==> src/rtl/demux_frame_collector.sv <==
// demux_frame_collector: serial bits fanned out to eight registered channels o1..o8; `DEMUX_PARITY_EN adds an even-parity check bit.
// Latency: o1..o8 and frame_valid register one cycle after the last bit of a frame is accepted.
// Backpressure: a_ready drops while a completed frame waits; frame_ready reopens it in that same cycle (no bubble).
module demux_frame_collector (
    input  logic clk,
    input  logic rst_n,
    input  logic clr,
    input  logic a,
    input  logic a_valid,
    output logic a_ready,
    output logic s1,
    output logic s2,
    output logic s3,
    output logic o1,
    output logic o2,
    output logic o3,
    output logic o4,
    output logic o5,
    output logic o6,
    output logic o7,
    output logic o8,
    output logic frame_valid,
    input  logic frame_ready
`ifdef DEMUX_PARITY_EN
    ,
    output logic parity_err
`endif
);

    typedef enum logic [1:0] {
        COLLECT = 2'd0,
`ifdef DEMUX_PARITY_EN
        PARITY  = 2'd1,
`endif
        FULL    = 2'd2
    } state_t;

    state_t      state, state_nxt;
    logic [2:0]  ptr, ptr_nxt;
    logic [7:0]  stage, stage_nxt;
    logic [7:0]  frame, frame_nxt;
    logic        fv_nxt;
    logic        accept;
`ifdef DEMUX_PARITY_EN
    logic        pe_q, pe_nxt;
`endif

    always_comb begin
        state_nxt = state;
        ptr_nxt   = ptr;
        stage_nxt = stage;
        frame_nxt = frame;
        fv_nxt    = frame_valid;
`ifdef DEMUX_PARITY_EN
        pe_nxt    = pe_q;
`endif
        a_ready   = (state == FULL) ? frame_ready : 1'b1;
        accept    = a_valid && a_ready;

        if (clr) begin
            state_nxt = COLLECT;
            ptr_nxt   = 3'd0;
            stage_nxt = 8'd0;
            frame_nxt = 8'd0;
            fv_nxt    = 1'b0;
`ifdef DEMUX_PARITY_EN
            pe_nxt    = 1'b0;
`endif
        end else begin
            if (accept) begin
                stage_nxt[ptr] = a;
                ptr_nxt        = ptr + 3'd1;
            end
            case (state)
                COLLECT: begin
                    if (accept && ptr == 3'd7) begin
`ifdef DEMUX_PARITY_EN
                        state_nxt = PARITY;
`else
                        state_nxt = FULL;
                        frame_nxt = stage_nxt;
                        fv_nxt    = 1'b1;
`endif
                    end
                end
`ifdef DEMUX_PARITY_EN
                PARITY: begin
                    // The parity bit is checked, never staged; pointer parks at 0.
                    ptr_nxt   = ptr;
                    stage_nxt = stage;
                    if (accept) begin
                        state_nxt = FULL;
                        frame_nxt = stage;
                        fv_nxt    = 1'b1;
                        pe_nxt    = ^{stage, a};
                    end
                end
`endif
                FULL: begin
                    // A bit accepted here already landed in stage[0] as o1 of the next frame.
                    if (frame_ready) begin
                        state_nxt = COLLECT;
                        fv_nxt    = 1'b0;
                    end
                end
                default: state_nxt = COLLECT;
            endcase
        end
    end

    always_ff @(posedge clk or negedge rst_n) begin
        if (!rst_n) begin
            state       <= COLLECT;
            ptr         <= 3'd0;
            stage       <= 8'd0;
            frame       <= 8'd0;
            frame_valid <= 1'b0;
`ifdef DEMUX_PARITY_EN
            pe_q        <= 1'b0;
`endif
        end else begin
            state       <= state_nxt;
            ptr         <= ptr_nxt;
            stage       <= stage_nxt;
            frame       <= frame_nxt;
            frame_valid <= fv_nxt;
`ifdef DEMUX_PARITY_EN
            pe_q        <= pe_nxt;
`endif
        end
    end

    assign {s1, s2, s3} = ptr;
    assign {o8, o7, o6, o5, o4, o3, o2, o1} = frame;
`ifdef DEMUX_PARITY_EN
    assign parity_err = pe_q;
`endif

endmodule

==> config.mk <==
export PLATFORM = ihp-sg13g2
export DESIGN_NAME = demux_frame_collector
export DESIGN_NICKNAME = d
export VERILOG_FILES = /design/src/rtl/demux_frame_collector.sv
export SDC_FILE = /design/constraint.sdc
export NUM_CORES = 1
export LEC_CHECK = 0
export BUFFER_PORTS_ARGS = -buffer_cell sg13g2_buf_2
export CORE_AREA = 18 18 81 84
export CTS_BUF_LIST = sg13g2_buf_2 sg13g2_buf_4 sg13g2_buf_8
export CTS_CLUSTER_DIAMETER = 30
export DETAILED_ROUTE_END_ITERATION = 12
export DIE_AREA = 0 0 99 102
export PLACE_DENSITY = 0.78
export SETUP_SLACK_MARGIN = 0.15
export SLEW_MARGIN = 20
export SYNTH_ARGS = -nofsm -noshare
export SYNTH_HDL_FRONTEND = slang
export SYNTH_SLANG_ARGS = --single-unit
==> constraint.sdc <==
create_clock -name clk -period 0.9 [get_ports clk]
set_input_delay 0.18 -clock clk [delete_from_list [all_inputs] [get_ports clk]]
set_output_delay 0.18 -clock clk [all_outputs]
set_load 0.01 [all_outputs]
==> metrics.txt, run 1 <==
CTS tree=built; htree depth=2; Setup-failing EPs final=0; setup tns final=0 ps; # IOs=19; total gr overflow=0; P_leak=129 nW; global-route wire length before repair=4970 µm; Worst setup EP type=flop; die width=slightly below 100 µm; tap cell instance count=0; Buf/Inv on CP=1; Initial DRC Count=65; Synth top area share=0.541; worst-path cell chain=and2_2 > nand4_1 > buf_4 > mux2_1; synth-to-layout area growth=27.6%; fin crit period=892 ps; Yosys top cell by area=dfrbpq_1; Final ANT Viol Nets=0; die height=around 100 µm; max-slew violation count=0; Hold WS=231 ps; Req. time, crit path=970 ps; mapped cell area=1720 µm²; crit path launch type=flop; total number of vias=752; maximum buffer depth of the clock tree=2; post-synth cell types=16; MaxCap Viol Count=0; share of layout cells above drive strength 1=0.408; Tcrit/Tclk final=0.991; Tot GR Track Use=0.0470; FF/Latch Area=938 µm²; final hold violation count=0; WL per Instance=26.3 µm; first drt pass iteration count=4; Slew @ Worst Pin=169 ps; WS Path Type=flop to flop; antenna violations before repair=0; Synth area leaders=dfrbpq_1 54%, mux2_1 18%, nor2b_1 10%; layout net count=130; drt via density=around 6; Avg Synthesized Cell Area=20.3 µm²; area of the die=10100 µm²; row cnt=17; CP max FO=7; DP HPWL=2190 µm; CP arrival=970 ps; Synth Register Bits=19; core area=4010 µm²; Post-route DRC=0; CTS root buf=buf_2; CP top delay family=simple AND/OR/NAND/NOR gates; Multi-input gate area=713 µm²; CP peak stage delay=approximately 210 ps; clk sink count=19; Synth Instances=85; max frequency=1120 MHz; Synth warnings=1; routability congestion estimate=0.480; n_diodes=0; post-synthesis sequential area ratio=0.541; status=complete, no violations; VDD IR max=0.00548 V; largest net degree at the start of global routing=9; vias in the first global route=759; max-fanout violation count=0; crit path max-delay cell type=dfrbpq_2; final WL=3280 µm; Buffers on Ports=18; Final Skew=13.2 ps; syn nets=slightly above 90; CTS Buf Count=5; number of fill cells=216; relative slew slack=0.932; PD cells=732 nW/µm²; clock latency at the later pin of the worst-skew pair=200 ps; unrepaired setup endpoints after global routing=true; hold crit path type=input port to async pin; Worst-path clk slew=around 60 ps; Starting Density=0.429
==> per-stage QoR <==
stage	instance area [µm²]	worst slack, ps	power, W	util	std cells
3_3_place_gp	1880	53.2	0.00126	0.470	106
5_1_grt	2200	-51.9	0.00165	0.548	125
3_5_place_dp	1880	24.1	0.00126	0.470	106
4_1_cts	2130	50.7	0.00160	0.532	123
6_report	2200	7.83	0.00161	0.548	125
2_1_floorplan	1730	120	0.00123	-	85
==> synth_stat cells <==
cell	instances
dfrbpq_1	19
nor2b_1	19
mux2_1	17
nand3_1	5
nand4_1	5
nor2_1	4
buf_1	3
inv_1	3
a21oi_1	2
buf_8	2
a21o_1	1
and2_2	1
buf_4	1
nand2b_2	1
nand3b_1	1
nor2b_2	1
==> where the power goes <==
group	total [W]	switching [W]	internal, W
logic	0.000106	0.0000550	0.0000509
registers	0.00115	0.00000437	0.00115
clock network	0.000348	0.000192	0.000156
==> registers in the layout (all words and copies together), names as in the netlist <==
name / flops
ptr: 3
stage: 7
frame: 8
frame_valid: 1
==> layout make-up <==
cell class,instances,area share
Clock inverter,1,0.00248
Inverter,3,0.00743
Multi-Input combinational cell,57,0.325
Timing Repair Buffer,38,0.210
Sequential cell,19,0.427
Clock buffer,7,0.0289
==> kinds of logic after synthesis <==
kind of cell | count (synthesis) | synth area share
AOI/OAI and AO/OA | 3 | 0.0179
buffers and inverters | 9 | 0.0580
DFF | 19 | 0.541
muxes | 17 | 0.179
and+or+nand+nor | 37 | 0.204
==> what timing repair did <==
item                                    in CTS  in global routing
hold buffers                                 0                  0
setup buffers                                9                  2
endpoints found under the setup margin      19                 24
pin swaps                                    4                  5
resized for setup                           17                  9
==> cell usage in the layout (no fill, tap or decap) <==
master and count:
nor2b_1 17, nor2b_2 3, a21o_1 1, nor2_1 3
nand2b_2 1, inv_1 4, buf_2 29, buf_8 8
nand3_1 5, mux2_1 17, buf_1 6, nor2_2 1
dfrbpq_1 15, and2_2 1, nand3b_1 1, dfrbpq_2 4
nand4_1 5, a21oi_2 2, buf_4 2
==> routing by layer <==
layer | wire, µm | track usage | up-vias
Metal5 | 0 | 0 | -
Metal2 | 1890 | 0.132 | 342
Metal4 | 194 | 0.00329 | 0
Metal1 | - | - | 382
Metal3 | 1200 | 0.0609 | 28
==> final timing paths <==
kind                                 startpoint                    to  slack, ps  cells past startpoint
setup / recovery             ptr[1]$_DFFE_PN0P_  frame[1]$_DFFE_PN0P_          8                      4
hold / removal                            rst_n    stage[0]$_DFF_PN0_        230                      1
setup reg to reg             ptr[1]$_DFFE_PN0P_  frame[1]$_DFFE_PN0P_          8                      4
hold reg to reg            frame[2]$_DFFE_PN0P_  frame[2]$_DFFE_PN0P_        390                      2
max in group asynchronous                 rst_n  frame[0]$_DFFE_PN0P_        450                      2
min in group clk                        a_valid    stage[6]$_DFF_PN0_        280                      3
Note: power is estimated with default switching activity, not from simulation.
==> run 2, diff against run 1 <==
==> constraint.sdc (replaced) <==
create_clock -name clk -period 1 [get_ports clk]
set_input_delay 0.2 -clock clk [delete_from_list [all_inputs] [get_ports clk]]
set_output_delay 0.2 -clock clk [all_outputs]
set_load 0.01 [all_outputs]
==> run 2 against run 1 <==
Against the previous run: routed wire length is 15% lower; sequential power decreased by 9.6%; via count shrank 11%; critical path depth unchanged; highest routed layer unchanged.
==> metrics.txt, run 2 (synthesis results as in run 1) <==
status=complete, no violations; share of layout cells above drive strength 1=0.289; DP HPWL=2040 µm; final hold violation count=0; unrepaired setup endpoints after global routing=true; MaxCap Viol Count=0; Clock power frac=0.218; VDD IR max=0.00294 V; drt via density=5.50; CTS tree=built; CP arrival=between 900 and 1000 ps; Tot GR Track Use=0.0426; P_leak=135 nW; max-fanout violation count=0; sequential power share=0.727; clk sink count=19; Finished Core Util=0.504; worst-path cell chain=and2_2 > nand4_1 > buf_4 > mux2_1; Buffers on Ports=18; n_diodes=0; Reg2Reg Setup Slack=160 ps; # IOs=19; row cnt=17; crit path max-delay cell type=dfrbpq_2; CTS Buf Count=5; max frequency=1190 MHz; combinational cell fraction of total power=0.055; CP top delay family=simple AND/OR/NAND/NOR gates; total number of vias=roughly 670; relative slew slack=0.920; pre-CTS WS=60.5 ps; CTS root buf=buf_2; largest net degree at the start of global routing=9; Worst setup EP type=flop; uppermost layer routed=Metal4; Final Skew=11.1 ps; final setup margin=162 ps; max-slew violation count=0; Buf/Inv on CP=1; Starting Density=0.429; internal cell power=0.00121 W; Tcrit/Tclk final=0.838; vias in the first global route=just over 700; Psw=0.000216 W; Metal2 wire length=around 1600 µm; CP max FO=8; Slew @ Worst Pin=202 ps; most frequent cells in the layout=26 x buf_2, 19 x nor2b_1, 17 x mux2_1, 15 x dfrbpq_1, 13 x buf_1; synth-to-layout area growth=17.3%; commonest non-fill, non-tap cell in the layout=buf_2; fin crit period=838 ps; htree depth=2; quantity of hold-fixing buffers added after cts=0; Req. time, crit path=1070 ps; total gr overflow=0; crit path launch type=flop; Metal3 wire len=1190 µm; Switching Fraction=0.151; antenna violations before repair=0; area of the die=10100 µm²; Final ANT Viol Nets=0; Worst-path clk slew=approximately 60 ps; WL per Instance=23.1 µm; DR WL Metal4=24 µm; tap cell instance count=0; setup tns final=0 ps; core area=4010 µm²; hold crit path type=input port to async pin; CP peak stage delay=200 ps; routability congestion estimate=0.477; Setup-failing EPs final=0; first drt pass iteration count=4; die width=99 µm; clock latency at the later pin of the worst-skew pair=roughly 190 ps; maximum buffer depth of the clock tree=2; Largest register FFs=8; Post-route DRC=0; Initial DRC Count=20; Top reg by flops=frame; PD cells=707 nW/µm²; final WL=2800 µm; die height=102 µm; biggest regs=frame x8, stage x7, ptr x3; WS Path Type=flop to flop; global-route wire length before repair=4530 µm; layout net count=between 100 and 150
## run 2: changes by cell type in the layout (fill, tap and decap cells not counted), sizes merged
cell	previous run	this run
buf	45	41
## run 2: repair_timing
| action | in CTS | in global routing |
|---|---|---|
| setup buffers | 7 | 1 |
| setup endpoints to repair | 9 | 15 |
| gates resized for setup | 3 | 1 |
| pin swaps | 1 | 2 |
## run 2: worst paths after layout
check | start | endpoint | cells past startpoint
max | ptr[1]$_DFFE_PN0P_ | frame[0]$_DFFE_PN0P_ | 4
min | rst_n | ptr[1]$_DFFE_PN0P_ | 1
max reg2reg | ptr[1]$_DFFE_PN0P_ | frame[0]$_DFFE_PN0P_ | 4
min reg2reg | frame[4]$_DFFE_PN0P_ | frame[4]$_DFFE_PN0P_ | 2
max in group asynchronous | rst_n | stage[6]$_DFF_PN0_ | 2
min in group clk | a_valid | ptr[2]$_DFFE_PN0P_ | 3
## run 2: layer usage
metal	GRT usage	vias to the layer above
Metal1	-	374
Metal5	0	-
Metal2	0.110	284
Metal4	0	0
Metal3	0.0643	8
## run 2: layout make-up
type | count | area [µm²]
Timing Repair Buffer | 34 | 305
Multi-Input combinational cell | 57 | 691
Sequential cell | 19 | 938
Clock buffer | 7 | 63.5
Clock inverter | 1 | 5.44
Fill cell | 231 | 1990
Inverter | 3 | 16.3
## run 2: worst reg2reg max path: cells and delay by family (launching register included)
family                 cells  stage delay (ps)
and+or+nand+nor            2              240
DFF                        1              200
muxes                      1              130
buffers and inverters      1              140
## run 2: power groups by stage
stage / clock network, W / logic [W] / registers (W)
floorplan: 0 / 0.0000438 / 0.00106
global placement: 0 / 0.0000700 / 0.00106
detailed placement: 0 / 0.0000718 / 0.00106
CTS: 0.000322 / 0.0000785 / 0.00104
global route: 0.000359 / 0.0000879 / 0.00104
finish: 0.000311 / 0.0000783 / 0.00104
## run 2: stage by stage
stage                     hold WS, ps  instance area, µm²  power (W)  cells
after CTS                         240                2010    0.00144    120
final                             243                2020    0.00143    121
after floorplan                   297                1720    0.00110     85
after global routing              235                2020    0.00148    121
after global placement            373                1880    0.00113    105
after detailed placement          376                1880    0.00113    105
==> run 3, diff against run 2 <==
==> constraint.sdc (replaced) <==
create_clock -name clk -period 0.8 [get_ports clk]
set_input_delay 0.16 -clock clk [delete_from_list [all_inputs] [get_ports clk]]
set_output_delay 0.16 -clock clk [all_outputs]
set_load 0.01 [all_outputs]
==> run 3 against run 2 <==
Against the previous run: the run now ends with negative setup slack unresolved; routed wire length is 19% higher; worst hold slack worse by 35 ps; fmax decreased by 4.2%; combinational power rose by 100%; first-iteration DRC count grew to 3.0 times the previous value; via count rose by 23%; critical path type unchanged; critical endpoint is now frame[3]$_DFFE_PN0P_; largest power group unchanged; highest routed layer is now Metal5.
==> metrics.txt, run 3 (synthesis results as in run 1) <==
WL per Instance=22.9 µm; P_leak=117 nW; CTS Buf Count=5; VDD IR max=around 0.0043 V; Worst Setup SP=ptr[0]$_DFFE_PN0P_; htree depth=2; core area=between 4000 and 5000 µm²; max-slew violation count=0; failing checks=negative setup slack; CP arrival=roughly 970 ps; biggest regs=frame x8, stage x7, ptr x3; Worst-path clk slew=roughly 70 ps; vias in the first global route=just under 800; layout net count=150; total number of vias=between 800 and 900; DP HPWL=2270 µm; crit path launch type=flop; n_diodes=0; hold crit path type=input port to async pin; FF/Latch Area=940 µm²; Post-route DRC=0; total gr overflow=0; global-route wire length before repair=around 5200 µm; Largest register FFs=8; CTS tree=built; final WL=3320 µm; commonest non-fill, non-tap cell in the layout=buf_1; max frequency=1140 MHz; Starting Density=0.429; quantity of hold-fixing buffers added after cts=0; reg2reg end=frame[3]$_DFFE_PN0P_; clk sink count=19; status=finished with violations; # IOs=19; MaxCap Viol Count=0; drt via density=5.66; Reg2Reg Setup Slack=-70 ps; synth-to-layout area growth=41.4%; Buffers on Ports=18; Setup-failing EPs final=18; Tcrit/Tclk final=1.09; Worst R2R Path Depth=5; Top reg by flops=frame; Final ANT Viol Nets=0; PD cells=757 nW/µm²; largest net degree at the start of global routing=9; clock latency at the later pin of the worst-skew pair=200 ps; max-fanout violation count=0; Slew @ Worst Pin=172 ps; Hold WS=208 ps; die height=102 µm; Req. time, crit path=890 ps; Tot GR Track Use=0.0489; routability congestion estimate=0.504; final setup margin=-74.9 ps; relative slew slack=0.931; share of layout cells above drive strength 1=0.359; area of the die=between 10000 and 15000 µm²; Initial DRC Count=59; Final Skew=between 10 and 15 ps; tap cell instance count=0; WS Path Type=flop to flop; first drt pass iteration count=4; die width=99 µm; number of fill cells=216; fin crit period=between 800 and 900 ps; final hold violation count=0; maximum buffer depth of the clock tree=2; unrepaired setup endpoints after global routing=true; CP max FO=4; row cnt=17; antenna violations before repair=0; Multi-input gate area=704 µm²; Worst R2R Start=ptr[0]$_DFFE_PN0P_; most frequent cells in the layout=25 x buf_1, 24 x buf_2, 18 x nor2b_1, 17 x mux2_1, 15 x buf_8; CTS root buf=buf_2; Finished Core Util=0.607; Worst setup EP type=flop
==> run 3: critical path, stage by stage (launching register included) <==
cell      delay (ps)
dfrbpq_2         200
and2_2           110
nand4_1          150
buf_1            110
buf_2             80
mux2_1           120
==> run 3: final cells by class <==
| type | instances | area share |
|---|---|---|
| Clock buffer | 7 | 0.0261 |
| Clock inverter | 1 | 0.00224 |
| Inverter | 3 | 0.00745 |
| Multi-Input combinational cell | 57 | 0.289 |
| Sequential cell | 19 | 0.386 |
| Timing Repair Buffer | 58 | 0.289 |
==> run 3: worst max path at each step <==
stage	endpoint	slack [ps]
after global routing	frame_valid$_DFFE_PN0P_	-110
after floorplan	frame[2]$_DFFE_PN0P_	20
after CTS	frame[3]$_DFFE_PN0P_	-40
final	frame[3]$_DFFE_PN0P_	-70
after global placement	stage[1]$_DFF_PN0_	0.8
after detailed placement	frame[1]$_DFFE_PN0P_	-60
==> run 3: layer usage <==
metal | GRT usage | wire length (µm)
Metal2 | 0.131 | 1820
Metal3 | 0.0706 | 1370
Metal5 | 0 | 18
Metal4 | 0 | 108
==> run 3: where the power goes <==
part           internal (W)  switching (W)
clock network      0.000175       0.000211
registers           0.00130     0.00000488
logic             0.0000901      0.0000665
total               0.00156       0.000283
==> run 3: through the flow <==
step           total power, W  cell area, µm²  setup slack (ps)  std cells  TNS, ps
6_report              0.00184            2430             -74.9        145     -885
5_1_grt               0.00190            2430              -112        145    -1560
4_1_cts               0.00184            2280             -42.3        133     -234
3_5_place_dp          0.00144            1980             -60.8        111     -481
3_3_place_gp          0.00143            1980             0.841        111        0
2_1_floorplan         0.00138            1730              20.8         85        0
==> run 3: timing repair <==
item	CTS	global route
resized for setup	16	9
setup buffers	14	12
pin swaps	3	5
setup endpoints to repair	28	32
